File: src/rtl/pad_input_debounce_pkg.sv
// Shared definitions for the pad input debounce path.
//   - db_state_e : implicit per-bit filter state (STABLE when the counter is
//                  idle, CHECKING while a differing level is being qualified)
//   - cnt_width  : counter width that can represent 0..DEBOUNCE_CYCLES
package pad_input_debounce_pkg;

    typedef enum logic {
        DB_STABLE   = 1'b0,
        DB_CHECKING = 1'b1
    } db_state_e;

    // Width of the consecutive-sample counter; never narrower than one bit.
    function automatic int unsigned cnt_width(input int unsigned cycles);
        int unsigned w;
        w = (cycles < 1) ? 1 : $clog2(cycles + 1);
        if (w < 1) begin
            w = 1;
        end
        return w;
    endfunction

endpackage

File: src/rtl/pad_debounce_bit.sv
// Single-bit pad receive path: synchroniser chain, consecutive-sample
// debounce counter, registered level, one-cycle edge strobes and a sticky
// change flag.
//   i_clk     : system clock
//   i_rst_n   : asynchronous active-low reset
//   i_pad     : raw pad level, asynchronous to i_clk
//   i_clear   : clears o_changed (a same-edge change still sets it)
//   o_level   : debounced level
//   o_rise    : one-cycle pulse when o_level goes 0->1
//   o_fall    : one-cycle pulse when o_level goes 1->0
//   o_changed : sticky, set on any o_level change
module pad_debounce_bit
    import pad_input_debounce_pkg::*;
#(
    parameter int unsigned SYNC_STAGES     = 2,
    parameter int unsigned DEBOUNCE_CYCLES = 16,
    parameter logic        RESET_BIT       = 1'b0
) (
    input  logic i_clk,
    input  logic i_rst_n,
    input  logic i_pad,
    input  logic i_clear,
    output logic o_level,
    output logic o_rise,
    output logic o_fall,
    output logic o_changed
);

    localparam int unsigned      CNT_W    = cnt_width(DEBOUNCE_CYCLES);
    localparam logic [CNT_W-1:0] CNT_LAST = CNT_W'(DEBOUNCE_CYCLES - 1);

    logic [SYNC_STAGES-1:0] sync_q, sync_d;
    logic [CNT_W-1:0]       cnt_q, cnt_d;
    logic                   level_q, level_d;
    logic                   rise_q, rise_d;
    logic                   fall_q, fall_d;
    logic                   changed_q, changed_d;

    logic      sample_c;
    logic      differ_c;
    logic      accept_c;
    db_state_e state_c;

    // Synchroniser shift: pad enters at bit 0, the filter reads the top bit.
    always_comb begin
        sync_d = {sync_q[SYNC_STAGES-2:0], i_pad};
    end

    assign sample_c = sync_q[SYNC_STAGES-1];
    assign differ_c = sample_c ^ level_q;

    // Debounce filter, edge strobes and sticky flag.
    always_comb begin
        cnt_d     = cnt_q;
        level_d   = level_q;
        rise_d    = 1'b0;
        fall_d    = 1'b0;
        changed_d = changed_q;
        accept_c  = 1'b0;
        state_c   = (cnt_q == '0) ? DB_STABLE : DB_CHECKING;

        case (state_c)
            DB_STABLE: begin
                if (differ_c) begin
                    // With a single-cycle filter the first differing sample is accepted.
                    if (cnt_q >= CNT_LAST) begin
                        accept_c = 1'b1;
                    end else begin
                        cnt_d = CNT_W'(1);
                    end
                end
            end
            DB_CHECKING: begin
                if (!differ_c) begin
                    // A matching sample is a glitch: restart qualification.
                    cnt_d = '0;
                end else if (cnt_q >= CNT_LAST) begin
                    accept_c = 1'b1;
                end else begin
                    cnt_d = cnt_q + CNT_W'(1);
                end
            end
            default: begin
                cnt_d = '0;
            end
        endcase

        if (accept_c) begin
            level_d = sample_c;
            cnt_d   = '0;
            rise_d  = sample_c;
            fall_d  = ~sample_c;
        end

        // Set takes priority over clear so a change on the clearing edge is kept.
        if (i_clear) begin
            changed_d = 1'b0;
        end
        if (accept_c) begin
            changed_d = 1'b1;
        end
    end

    always_ff @(posedge i_clk or negedge i_rst_n) begin
        if (!i_rst_n) begin
            sync_q    <= {SYNC_STAGES{RESET_BIT}};
            cnt_q     <= '0;
            level_q   <= RESET_BIT;
            rise_q    <= 1'b0;
            fall_q    <= 1'b0;
            changed_q <= 1'b0;
        end else begin
            sync_q    <= sync_d;
            cnt_q     <= cnt_d;
            level_q   <= level_d;
            rise_q    <= rise_d;
            fall_q    <= fall_d;
            changed_q <= changed_d;
        end
    end

    assign o_level   = level_q;
    assign o_rise    = rise_q;
    assign o_fall    = fall_q;
    assign o_changed = changed_q;

endmodule

File: src/rtl/pad_input_debounce.sv
// Pad-to-core receive path for WIDTH general-purpose inputs. Each bit is
// synchronised into i_clk and debounced independently.
//   i_clk     : system clock
//   i_rst_n   : asynchronous active-low reset
//   i_pad     : raw pad levels (WIDTH)
//   i_clear   : per-bit clear of o_changed (WIDTH)
//   o_level   : debounced levels (WIDTH)
//   o_rise    : per-bit one-cycle rising-edge strobe (WIDTH)
//   o_fall    : per-bit one-cycle falling-edge strobe (WIDTH)
//   o_changed : per-bit sticky change flag (WIDTH)
module pad_input_debounce
    import pad_input_debounce_pkg::*;
#(
    parameter int unsigned      WIDTH           = 1,
    parameter int unsigned      SYNC_STAGES     = 2,
    parameter int unsigned      DEBOUNCE_CYCLES = 16,
    parameter logic [WIDTH-1:0] RESET_LEVEL     = '0
) (
    input  logic             i_clk,
    input  logic             i_rst_n,
    input  logic [WIDTH-1:0] i_pad,
    input  logic [WIDTH-1:0] i_clear,
    output logic [WIDTH-1:0] o_level,
    output logic [WIDTH-1:0] o_rise,
    output logic [WIDTH-1:0] o_fall,
    output logic [WIDTH-1:0] o_changed
);

    // One independent filter per input bit.
    for (genvar i = 0; i < WIDTH; i++) begin : g_bit
        pad_debounce_bit #(
            .SYNC_STAGES    (SYNC_STAGES),
            .DEBOUNCE_CYCLES(DEBOUNCE_CYCLES),
            .RESET_BIT      (RESET_LEVEL[i])
        ) u_bit (
            .i_clk    (i_clk),
            .i_rst_n  (i_rst_n),
            .i_pad    (i_pad[i]),
            .i_clear  (i_clear[i]),
            .o_level  (o_level[i]),
            .o_rise   (o_rise[i]),
            .o_fall   (o_fall[i]),
            .o_changed(o_changed[i])
        );
    end

endmodule

File: config.mk
export PLATFORM = asap7
export DESIGN_NAME = pad_input_debounce
export DESIGN_NICKNAME = d
export VERILOG_FILES = /design/src/rtl/pad_input_debounce_pkg.sv /design/src/rtl/pad_debounce_bit.sv /design/src/rtl/pad_input_debounce.sv
export SDC_FILE = /design/constraint.sdc
export NUM_CORES = 1
export LEC_CHECK = 0
export BUFFER_PORTS_ARGS = -buffer_cell BUFx2_ASAP7_75t_R
export CAP_MARGIN = 20
export CORE_AREA = 1 1 5.1 5.3
export CORNER = BC
export CTS_CLUSTER_DIAMETER = 40
export DETAILED_ROUTE_END_ITERATION = 7
export DIE_AREA = 0 0 6.1 6.3
export GPL_TIMING_DRIVEN = 0
export PLACE_DENSITY_LB_ADDON = 0.3
export SLEW_MARGIN = 10
export SYNTH_ARGS = -nofsm -noshare
export SYNTH_HDL_FRONTEND = slang
export SYNTH_SLANG_ARGS = --single-unit
File: constraint.sdc
# times in ps, capacitances in fF
create_clock -name i_clk -period 190 [get_ports i_clk]
set_input_delay 19 -clock i_clk [delete_from_list [all_inputs] [get_ports i_clk]]
set_output_delay 19 -clock i_clk [all_outputs]
set_load 0.5 [all_outputs]
Word level (Yosys, flattened, before mapping)
Index checks and enable logic that the tools add are counted.

word-level totals
  bits of input ports = 4
  register bits = 11
  output and inout bits = 4
  word-level logic and storage cells = 29

cells by class
  magnitude comparators = 1
  add/subtract/negate cells = 1
  mux-type cells = 13
  equality and inequality tests = 3
  reduce and logical (&&, ||, !) cells = 3
  bitwise logic cells = 2

operators with widths
  operator               number
  $mux W5                5
  $pmux W5 S2            1
  $mux W1                7
  $add A5 B1 Y5 const B  1
  $ge A5 B4 Y1 const B   1
  $logic_not A5 Y1       1
  $ne A4 B4 Y1 const B   1
  $ne A3 B1 Y1 const B   1
  $ne A3 B2 Y1 const B   1
  $reduce_and A3 Y1      1
  $reduce_bool A2 Y1     1
  $not A1 Y1             1
  $xor A1 B1 Y1          1

Longest topological paths before layout
Gate-level depths: netlist of run 1.

  depth after elaboration = 5
  gate-level depth with buffers = 3
  mapped depth without buffers = 3

Worst setup path after synthesis of run 1
OpenSTA, ideal clock, no wires.

  kind = register -> register
  start = register g_bit[0].u_bit.cnt_q[0]
  end = register g_bit[0].u_bit.rise_q
  data required time = 175.2 ps
  data arrival time = 113.2 ps
  stages on the path, launching flop included = 4
  clock period less this slack = 127.9 ps
  slack = 62.1 ps
  cells stage by stage = DFFASRHQNx1 -> OR3x2 -> NOR2x2 -> AND3x2

between the ends
  cells in the longest elaborated chain, start to end = 4

RTL lines
  what                       RTL line                                        text
  from (decl)                pad_debounce_bit.sv:33                          logic [CNT_W-1:0] cnt_q, cnt_d;
  from (signal assigned)     pad_debounce_bit.sv:114                         cnt_q <= cnt_d;
  $ge A5 B4 Y1               pad_debounce_bit.sv:66, pad_debounce_bit.sv:77
  $mux W1                    pad_debounce_bit.sv:66, pad_debounce_bit.sv:77
  $mux W1                    pad_debounce_bit.sv:64, pad_debounce_bit.sv:74
  $mux W1                    pad_debounce_bit.sv:88                          if (accept_c) begin
  net g_bit[0].u_bit.rise_d  pad_debounce_bit.sv:35                          logic rise_q, rise_d;
  to (signal assigned)       pad_debounce_bit.sv:116                         rise_q <= rise_d;
  to (decl)                  pad_debounce_bit.sv:35

The timed path passes the listed nets, and every way through them passes these cells.
A chain may end at the register's enable or synchronous reset.

Worst setup path after layout of run 1
  start = register g_bit[0].u_bit.cnt_q[0]
  end = register g_bit[0].u_bit.fall_q

between the ends
  cells in the longest elaborated chain, start to end = 4

RTL lines
  what                       RTL line                                        text
  $ge A5 B4 Y1               pad_debounce_bit.sv:66, pad_debounce_bit.sv:77
  $mux W1                    pad_debounce_bit.sv:66, pad_debounce_bit.sv:77
  $mux W1                    pad_debounce_bit.sv:64, pad_debounce_bit.sv:74
  $mux W1                    pad_debounce_bit.sv:88
  net g_bit[0].u_bit.fall_d  pad_debounce_bit.sv:36                          logic fall_q, fall_d;
  to (signal assigned)       pad_debounce_bit.sv:117                         fall_q <= fall_d;
  to (decl)                  pad_debounce_bit.sv:36

The timed path passes the listed nets, and every way through them passes these cells.

==> impl_metrics.tcl, run 1 <==
set metrics [dict create \
    status "finished, violations left" \
    violations "negative hold slack" \
    ys_seq_area_share_pct 64.20 \
    grt_pass1_wl_um 141 \
    critPathMaxStageDelay_ps 54 \
    max_cap_violations 0 \
    via_count 350 \
    syn2layout_area_growth_pct 37.53 \
    cts_buffer_depth 2 \
    regArea_um2 3.791 \
    setup_tns_ps 0 \
    multi_input_area_um2 1.764 \
    synthArstFlopShare_pct 100.0 \
    grt-ovfl-total 0 \
    finish.utilization_pct 49.51 \
    total_power_w 0.0001162 \
    hold_viol_final 2 \
    via_per_inst 4.070 \
    htreeDepth 1 \
    netlist_area_um2 5.905 \
    synth_xor_area_share_pct 5.432 \
    antenna_left 0 \
    cp.required_ps 206 \
    finClkSkew_ps 1.691 \
    syn_avg_cell_area_um2 0.1737 \
    clk_pin_slew_ps 14 \
    hp-class "in2async" \
    hold_ws_ps -0.2329 \
    antenna_cells 0 \
    netlist.area_leader.share_pct 64.20 \
    slowest_stage "DFFASRHQNx1" \
    fp-row-count 15 \
    worstMarginPinSlew_ps 36.82 \
    drc 0 \
    min_period_ps 134.0 \
    fp.dieW_um 6.100 \
    gp_congestion 0.4841 \
    synth_adder_area_share_pct 0 \
    first_pass_iters 2 \
    root_buffer "BUFx2" \
    fmax_mhz 7462 \
    min_period_over_period_pct 70.54 \
    cts_tree "done" \
    synth_warnings 1 \
    drv_slew 0 \
    wl_per_cell_um 0.9419 \
    path_max_fanout 5 \
    drtIter0Drc 9 \
    clock_latency_ps 29 \
    worstSetupPathType "reg2reg" \
    synth_top_area_cell "DFFASRHQNx1" \
    die_area_um2 38.43 \
    yosys-top-cells-count "DFFASRHQNx1 (10), INVx1 (7)" \
    grtUsageTotal_pct 3.244 \
    rsz0062_at_grt "false" \
    cp_data_arrival_time_ps 150 \
    ir_drop_v 0.002713 \
    relSlewSlack_pct 88.49 \
    core_um2 16.40 \
    hpwl_um 61.70 \
    yosysUniqueCellTypes 15 \
    cts_buffers 3 \
    io_buffers 7 \
    wirelength_um 81 \
    die_height_um 6.300 \
    crit_chain "OR3x2, NOR2x2, AND3x2" \
    synth_comb_area_leader "simple AND/OR/NAND/NOR gates" \
    crit_path_end_kind "flop" \
    grt_pass1_vias 323 \
    synth.most_common_cell "DFFASRHQNx1" \
    clock_sink_count 10 \
    leakage_nw 3.246 \
    fin_nets 62 \
    crit_buf_inv 0 \
    power_density_nw_per_um2 14300 \
    initial_utilization_pct 36.00 \
    nFillCells 103 \
    syn_inst 34 \
    crit_family "simple AND/OR/NAND/NOR gates" \
    ios 8 \
    synth_ff_type "DFFASRHQNx1" \
    grt_max_degree 11 \
    drive_above_1_share_pct 42.86 \
    synth_area_leaders "DFFASRHQNx1 (64%), XOR2x2 (5.4%), INVx1 (5.2%), AND3x2 (3.5%), AND2x2 (3.0%)" \
    critical_path.startpoint_type "flop" \
    ys_ff_latch 10 \
    yosys.area_share.simple_pct 18.52 \
    synth-compound-area-share_pct 5.926 \
    finalSetupViolations 0 \
]
-- flip-flops by register name (all words and copies together), names as in the netlist --
name and flops:
g_bit.u_bit.cnt_q 4, g_bit.u_bit.sync_q 2, g_bit.u_bit.o_changed 1, g_bit.u_bit.o_fall 1, g_bit.u_bit.o_level 1, g_bit.u_bit.o_rise 1
-- power breakdown --
part           internal, W  switching (W)
clock            0.0000213      0.0000254
sequential       0.0000534     0.00000331
combinational   0.00000670     0.00000607
-- layer usage --
layer  GRT usage [%]  routed length [µm]  vias to the layer above
M1                 -                   -                      139
M2             6.067                  31                      190
M5             2.503                   3                        0
M7                 0                   0                        -
M3             5.370                  38                       16
M4             2.408                   7                        5
M6                 0                   0                        0
-- cells by family (layout without fill, tap and decap cells) --
kind of cell / count (synthesis) / after routing
other: 1 / 10
DFF: 10 / 10
and+or+nand+nor: 11 / 11
xor gates and xnor gates: 2 / 2
buffers and inverters: 7 / 20
AOI/OAI and AO/OA: 3 / 3
-- worst paths after layout --
kind                                     startpoint                  endpoint  slack (ps)  cells past startpoint
max                         g_bit[0].u_bit.cnt_q[0]     g_bit[0].u_bit.o_fall          56                      3
min                                         i_rst_n     g_bit[0].u_bit.o_rise        -0.2                      2
max reg2reg                 g_bit[0].u_bit.cnt_q[0]     g_bit[0].u_bit.o_fall          56                      3
min reg2reg                g_bit[0].u_bit.sync_q[0]  g_bit[0].u_bit.sync_q[1]          32                      1
max in group asynchronous                   i_rst_n   g_bit[0].u_bit.cnt_q[1]         179                      2
min in group i_clk                          i_clear  g_bit[0].u_bit.o_changed           6                      3
-- what timing repair did --
| action | 4_1_cts | 5_1_grt |
|---|---|---|
| hold buffers | 2 | 1 |
| gates resized for setup | 0 | 0 |
| hold endpoints to repair | 11 | 1 |
| setup buffers | 0 | 0 |
-- metrics by stage --
stage | instance area (µm²) | std cells | setup slack (ps) | hold slack [ps]
floorplan | 6.299 | 43 | 62.06 | 2.097
global placement | 7.684 | 80 | 57.98 | 20.13
detailed placement | 7.684 | 80 | 57.70 | 20.13
CTS | 8.048 | 85 | 55.85 | 0.02453
global route | 8.121 | 86 | 52.47 | 0.3730
finish | 8.121 | 86 | 55.98 | -0.2329
-- cells in the final DEF, fill, tap and decap left out, types with 2 or more instances in the layout --
master and count:
AND2x2 2, AND3x1 2, AND3x2 2, BUFx2 13, DFFASRHQNx1 10, INVx1 7, TIEHIx1 10, XOR2x2 2
-- area by class of cell --
class | count | area share, %
Clock buffer | 3 | 2.693
Inverter | 7 | 3.770
Multi-Input combinational cell | 16 | 21.72
Sequential cell | 10 | 46.68
Tap cell | 30 | 10.77
Tie cell | 10 | 5.386
Timing Repair Buffer | 10 | 8.977
(Power assumes the default switching activity.)
==> inputs of run 2 (changes only) <==
clock period = 120 ps   (was 190 ps; I/O delays follow)
==> impl_metrics.tcl, run 2 (synthesis gave the netlist of run 1 again) <==
set metrics [dict create \
    status "finished, violations left" \
    violations "negative setup slack" \
    power_density_nw_per_um2 21860 \
    total_power_w 0.0001884 \
    cts_buffers 3 \
    min_period_ps 130.1 \
    die_height_um 6.300 \
    grt_max_degree 11 \
    root_buffer "BUFx2" \
    internal_power_w 0.0001337 \
    grt_pass1_vias 396 \
    critical_path.startpoint_type "flop" \
    crit_buf_inv 0 \
    via_count 370 \
    ir_drop_v 0.003370 \
    regMostFlops "g_bit.u_bit.cnt_q" \
    antenna_cells 0 \
    clock_sink_count 10 \
    rsz0062_at_grt "true" \
    hp-class "in2async" \
    finish.utilization_pct 52.53 \
    power.switching_w 0.00005461 \
    fin_nets 68 \
    cts_resized 0 \
    final_common_cell "BUFx2" \
    largest_reg_flops 4 \
    fmax_mhz 7684 \
    final.setup.worst_slack_ps -10.14 \
    drc 0 \
    drv_slew 0 \
    cts_tree "done" \
    wl_m2_um 26 \
    crit_path_end_kind "flop" \
    finalSetupViolations 5 \
    leakage_nw 3.704 \
    seqPwrFrac_pct 47.0 \
    min_period_over_period_pct 108.4 \
    antenna_left 0 \
    fp.dieW_um 6.100 \
    drive_above_1_share_pct 48.39 \
    crit_chain "OR3x2, NOR2x2, AND3x2" \
    final_cell_mix "BUFx2 (15), DFFASRHQNx1 (10), TIEHIx1 (10)" \
    clock_latency_ps 28 \
    htreeDepth 1 \
    cp_data_arrival_time_ps 145 \
    gp_congestion 0.4793 \
    initial_utilization_pct 36.00 \
    relSlewSlack_pct 88.92 \
    critPathMaxStageDelay_ps 49 \
    max_cap_violations 0 \
    grtUsageTotal_pct 3.244 \
    switching_share_pct 28.99 \
    first_pass_iters 2 \
    core_um2 16.40 \
    drtIter0Drc 5 \
    power_frac_clock_pct 38.2 \
    via_per_inst 4.022 \
    die_area_um2 38.43 \
    wl_per_cell_um 0.9130 \
    dr_wl_m3_um 44 \
    wirelength_um 84 \
    fp-row-count 15 \
    io_buffers 7 \
    finClkSkew_ps 1.209 \
    clk_pin_slew_ps 13 \
    pwr-share-comb_pct 14.8 \
    reg_top3 "g_bit.u_bit.cnt_q: 4 flops, g_bit.u_bit.sync_q: 2 flops" \
    hold_viol_final 0 \
    worstMarginPinSlew_ps 35.45 \
    cp.required_ps 135 \
    hpwl_um 62.50 \
    grt_pass1_wl_um 148 \
    slowest_stage "DFFASRHQNx1" \
    cts_buffer_depth 2 \
    dr_wl_m4_um 11 \
    path_max_fanout 4 \
    syn2layout_area_growth_pct 45.92 \
    grt-ovfl-total 0 \
    ios 8 \
    worstSetupPathType "reg2reg" \
    crit_family "simple AND/OR/NAND/NOR gates" \
]
[run 2: changes by cell type in the layout (fill, tap and decap cells not counted), sizes merged]
cell / previous run / this run
BUF: 13 / 19
[run 2: cell type report]
cell class              count  area, µm²
flip-flops and latches     10      3.791
fillers                    81      7.786
inverters                   7     0.3062
tie cells                  10     0.4374
repair buffers             16      1.225
multi-input cells          16      1.764
clock buffers               3     0.2187
well taps                  30     0.8748
[run 2: worst register-to-register path, stage delays in order (launching register included)]
cell,delay (ps)
DFFASRHQNx1,49
OR3x2,34
NOR2x2,12
AND3x2,21
[run 2: stage by stage]
step / setup TNS (ps) / hold WS [ps] / setup slack [ps] / area (µm²) / std cells
2_1_floorplan: -29.43 / -4.904 / -7.788 / 6.299 / 43
3_3_place_gp: -50.56 / 13.11 / -12.09 / 7.684 / 80
3_5_place_dp: -55.12 / 13.22 / -12.94 / 7.684 / 80
4_1_cts: -37.11 / 5.594 / -10.38 / 8.529 / 91
5_1_grt: -47.61 / 4.624 / -11.81 / 8.617 / 92
6_report: -37.38 / 4.768 / -10.14 / 8.617 / 92
[run 2: metal layers]
layer,share of wire (%),GRT usage (%)
M7,0,0
M6,0,0
M5,1.2,1.959
M4,13,2.752
M3,52,6.103
M2,31,5.335
[run 2: worst paths after layout]
check,startpoint,endpoint,slack (ps),cells past startpoint
worst max-delay path,g_bit[0].u_bit.cnt_q[2],g_bit[0].u_bit.o_fall,-10,3
worst min-delay path,i_rst_n,g_bit[0].u_bit.cnt_q[3],5,3
worst max register to register,g_bit[0].u_bit.cnt_q[2],g_bit[0].u_bit.o_fall,-10,3
worst min register to register,g_bit[0].u_bit.sync_q[0],g_bit[0].u_bit.sync_q[1],32,1
max in group asynchronous,i_rst_n,g_bit[0].u_bit.cnt_q[1],104,3
min in group i_clk,i_pad,g_bit[0].u_bit.sync_q[0],6,3
[run 2: what timing repair did]
action / in CTS / in global routing
setup buffers: 3 / 1
hold endpoints to repair: 12 / 0
hold buffers: 5 / 0
setup endpoints to repair: 5 / 7
pin swaps: 3 / 3
[run 2: power by group through the flow]
stage	Clock (W)	Sequential, W	Combinational, W
3_5_place_dp	0	0.0000917	0.0000182
2_1_floorplan	0	0.0000912	0.0000131
6_report	0.0000720	0.0000885	0.0000278
5_1_grt	0.0000774	0.0000887	0.0000292
3_3_place_gp	0	0.0000917	0.0000180
4_1_cts	0.0000731	0.0000884	0.0000278
==> inputs of run 3 (changes only) <==
MAX_ROUTING_LAYER = M5   (was default)
==> impl_metrics.tcl, run 3 (synthesis gave the netlist of run 1 again) <==
set metrics [dict create \
    final.setup.worst_slack_ps -10.17 \
    fin_nets 68 \
    min_period_over_period_pct 108.5 \
    hold_viol_final 0 \
    wl_per_cell_um 0.9130 \
    critPathMaxStageDelay_ps 49 \
    relSlewSlack_pct 88.92 \
    fp-row-count 15 \
    syn2layout_area_growth_pct 45.92 \
    via_count 371 \
    nFillCells 81 \
    crit_chain "OR3x2, NOR2x2, AND3x2" \
    status "finished, violations left" \
    grt_pass1_vias 394 \
    die_area_um2 38.43 \
    cts_buffers 3 \
    dp_cells 80 \
    ios 8 \
    antenna_left 0 \
    power_density_nw_per_um2 21870 \
    hpwl_um 62.50 \
    cts_tree "done" \
    reg_top3 "g_bit.u_bit.cnt_q: 4 flops, g_bit.u_bit.sync_q: 2 flops" \
    slowest_stage "DFFASRHQNx1" \
    dr_wl_m3_um 44 \
    finish.utilization_pct 52.53 \
    drc 0 \
    cp.required_ps 135 \
    min_period_ps 130.2 \
    grtUsageTotal_pct 4.251 \
    critical_path.startpoint_type "flop" \
    antenna_cells 0 \
    leakage_nw 3.704 \
    hold_ws_ps 4.753 \
    gp_congestion 0.5145 \
    hp-class "in2async" \
    largest_reg_flops 4 \
    regMostFlops "g_bit.u_bit.cnt_q" \
    drv_slew 0 \
    fp.dieW_um 6.100 \
    grt_max_degree 11 \
    rsz0062_at_grt "true" \
    clock_sink_count 10 \
    max_cap_violations 0 \
    violations "negative setup slack" \
    finalSetupViolations 5 \
    initial_utilization_pct 36.00 \
    path_max_fanout 4 \
    final_cell_mix "BUFx2 (15), DFFASRHQNx1 (10), TIEHIx1 (10)" \
    worstSetupPathType "reg2reg" \
    wirelength_um 84 \
    cp_data_arrival_time_ps 145 \
    crit_path_end_kind "flop" \
    worstMarginPinSlew_ps 35.45 \
    finClkSkew_ps 1.270 \
    cts_buffer_depth 2 \
    dr_wl_m4_um 9 \
    final_cell_count_no_fill 92 \
    final_common_cell "BUFx2" \
    io_buffers 7 \
    grt-ovfl-total 0 \
    htreeDepth 1 \
    wl_m2_um 28 \
    clock_latency_ps 28 \
    first_pass_iters 2 \
    via_per_inst 4.033 \
    ir_drop_v 0.003371 \
    core_um2 16.40 \
    die_height_um 6.300 \
    root_buffer "BUFx2" \
    clk_pin_slew_ps 13 \
    drive_above_1_share_pct 48.39 \
    fmax_mhz 7682 \
    grt_pass1_wl_um 148 \
    cts_resized 0 \
    drtIter0Drc 4 \
]
run 3: where the power goes:
part | leakage (nW) | internal (W) | total [W] | switching, W
Combinational | 2.52 | 0.0000155 | 0.0000278 | 0.0000123
Clock | 0.130 | 0.0000337 | 0.0000721 | 0.0000385
Sequential | 1.06 | 0.0000846 | 0.0000885 | 0.00000390
Total | 3.70 | 0.000134 | 0.000188 | 0.0000547
run 3: worst paths after layout:
kind	cells after the start	from	end	slack, ps
worst max-delay path	3	g_bit[0].u_bit.cnt_q[2]	g_bit[0].u_bit.o_fall	-10
worst max register to register	3	g_bit[0].u_bit.cnt_q[2]	g_bit[0].u_bit.o_fall	-10
worst min register to register	1	g_bit[0].u_bit.sync_q[0]	g_bit[0].u_bit.sync_q[1]	32
worst min-delay path	3	i_rst_n	g_bit[0].u_bit.cnt_q[3]	5
max in group asynchronous	3	i_rst_n	g_bit[0].u_bit.cnt_q[1]	104
min in group i_clk	3	i_pad	g_bit[0].u_bit.sync_q[0]	6
run 3: through the flow:
stage                     instance area, µm²  setup slack (ps)   power, W  setup TNS, ps
final                                  8.617            -10.17  0.0001885         -37.45
after global routing                   8.617            -12.05  0.0001958         -48.34
after CTS                              8.529            -10.41  0.0001893         -37.24
after detailed placement               7.684            -12.96  0.0001098         -55.25
after global placement                 7.684            -12.11  0.0001096         -50.69
after floorplan                        6.299            -7.788  0.0001043         -29.43
run 3: repair_timing:
action | in CTS | in global routing
pin swaps | 3 | 3
setup buffers | 3 | 1
hold buffers | 5 | 0
endpoints found under the hold margin | 12 | 0
gates cloned | 0 | 0
setup endpoints to repair | 5 | 7
run 3: area by class of cell:
class,instances,area [µm²],area share (%)
inverters,7,0.3062,3.553
repair buffers,16,1.225,14.21
multi-input cells,16,1.764,20.47
tie cells,10,0.4374,5.076
well taps,30,0.8748,10.15
clock buffers,3,0.2187,2.538
flip-flops and latches,10,3.791,43.99
run 3: per-layer routing:
| metal | part of all wire, % | track usage, % | up-vias |
|---|---|---|---|
| M7 | 0 | - | - |
| M6 | 0 | - | 0 |
| M5 | 1.2 | 1.959 | 0 |
| M4 | 11 | 2.408 | 3 |
| M3 | 52 | 6.103 | 16 |
| M2 | 33 | 5.753 | 201 |
| M1 | - | - | 151 |
run 3: critical path, delay by kind of cell (launching register included):
family | cells | cell delay [ps]
AND/OR/NAND/NOR | 3 | 66
flip-flops | 1 | 49
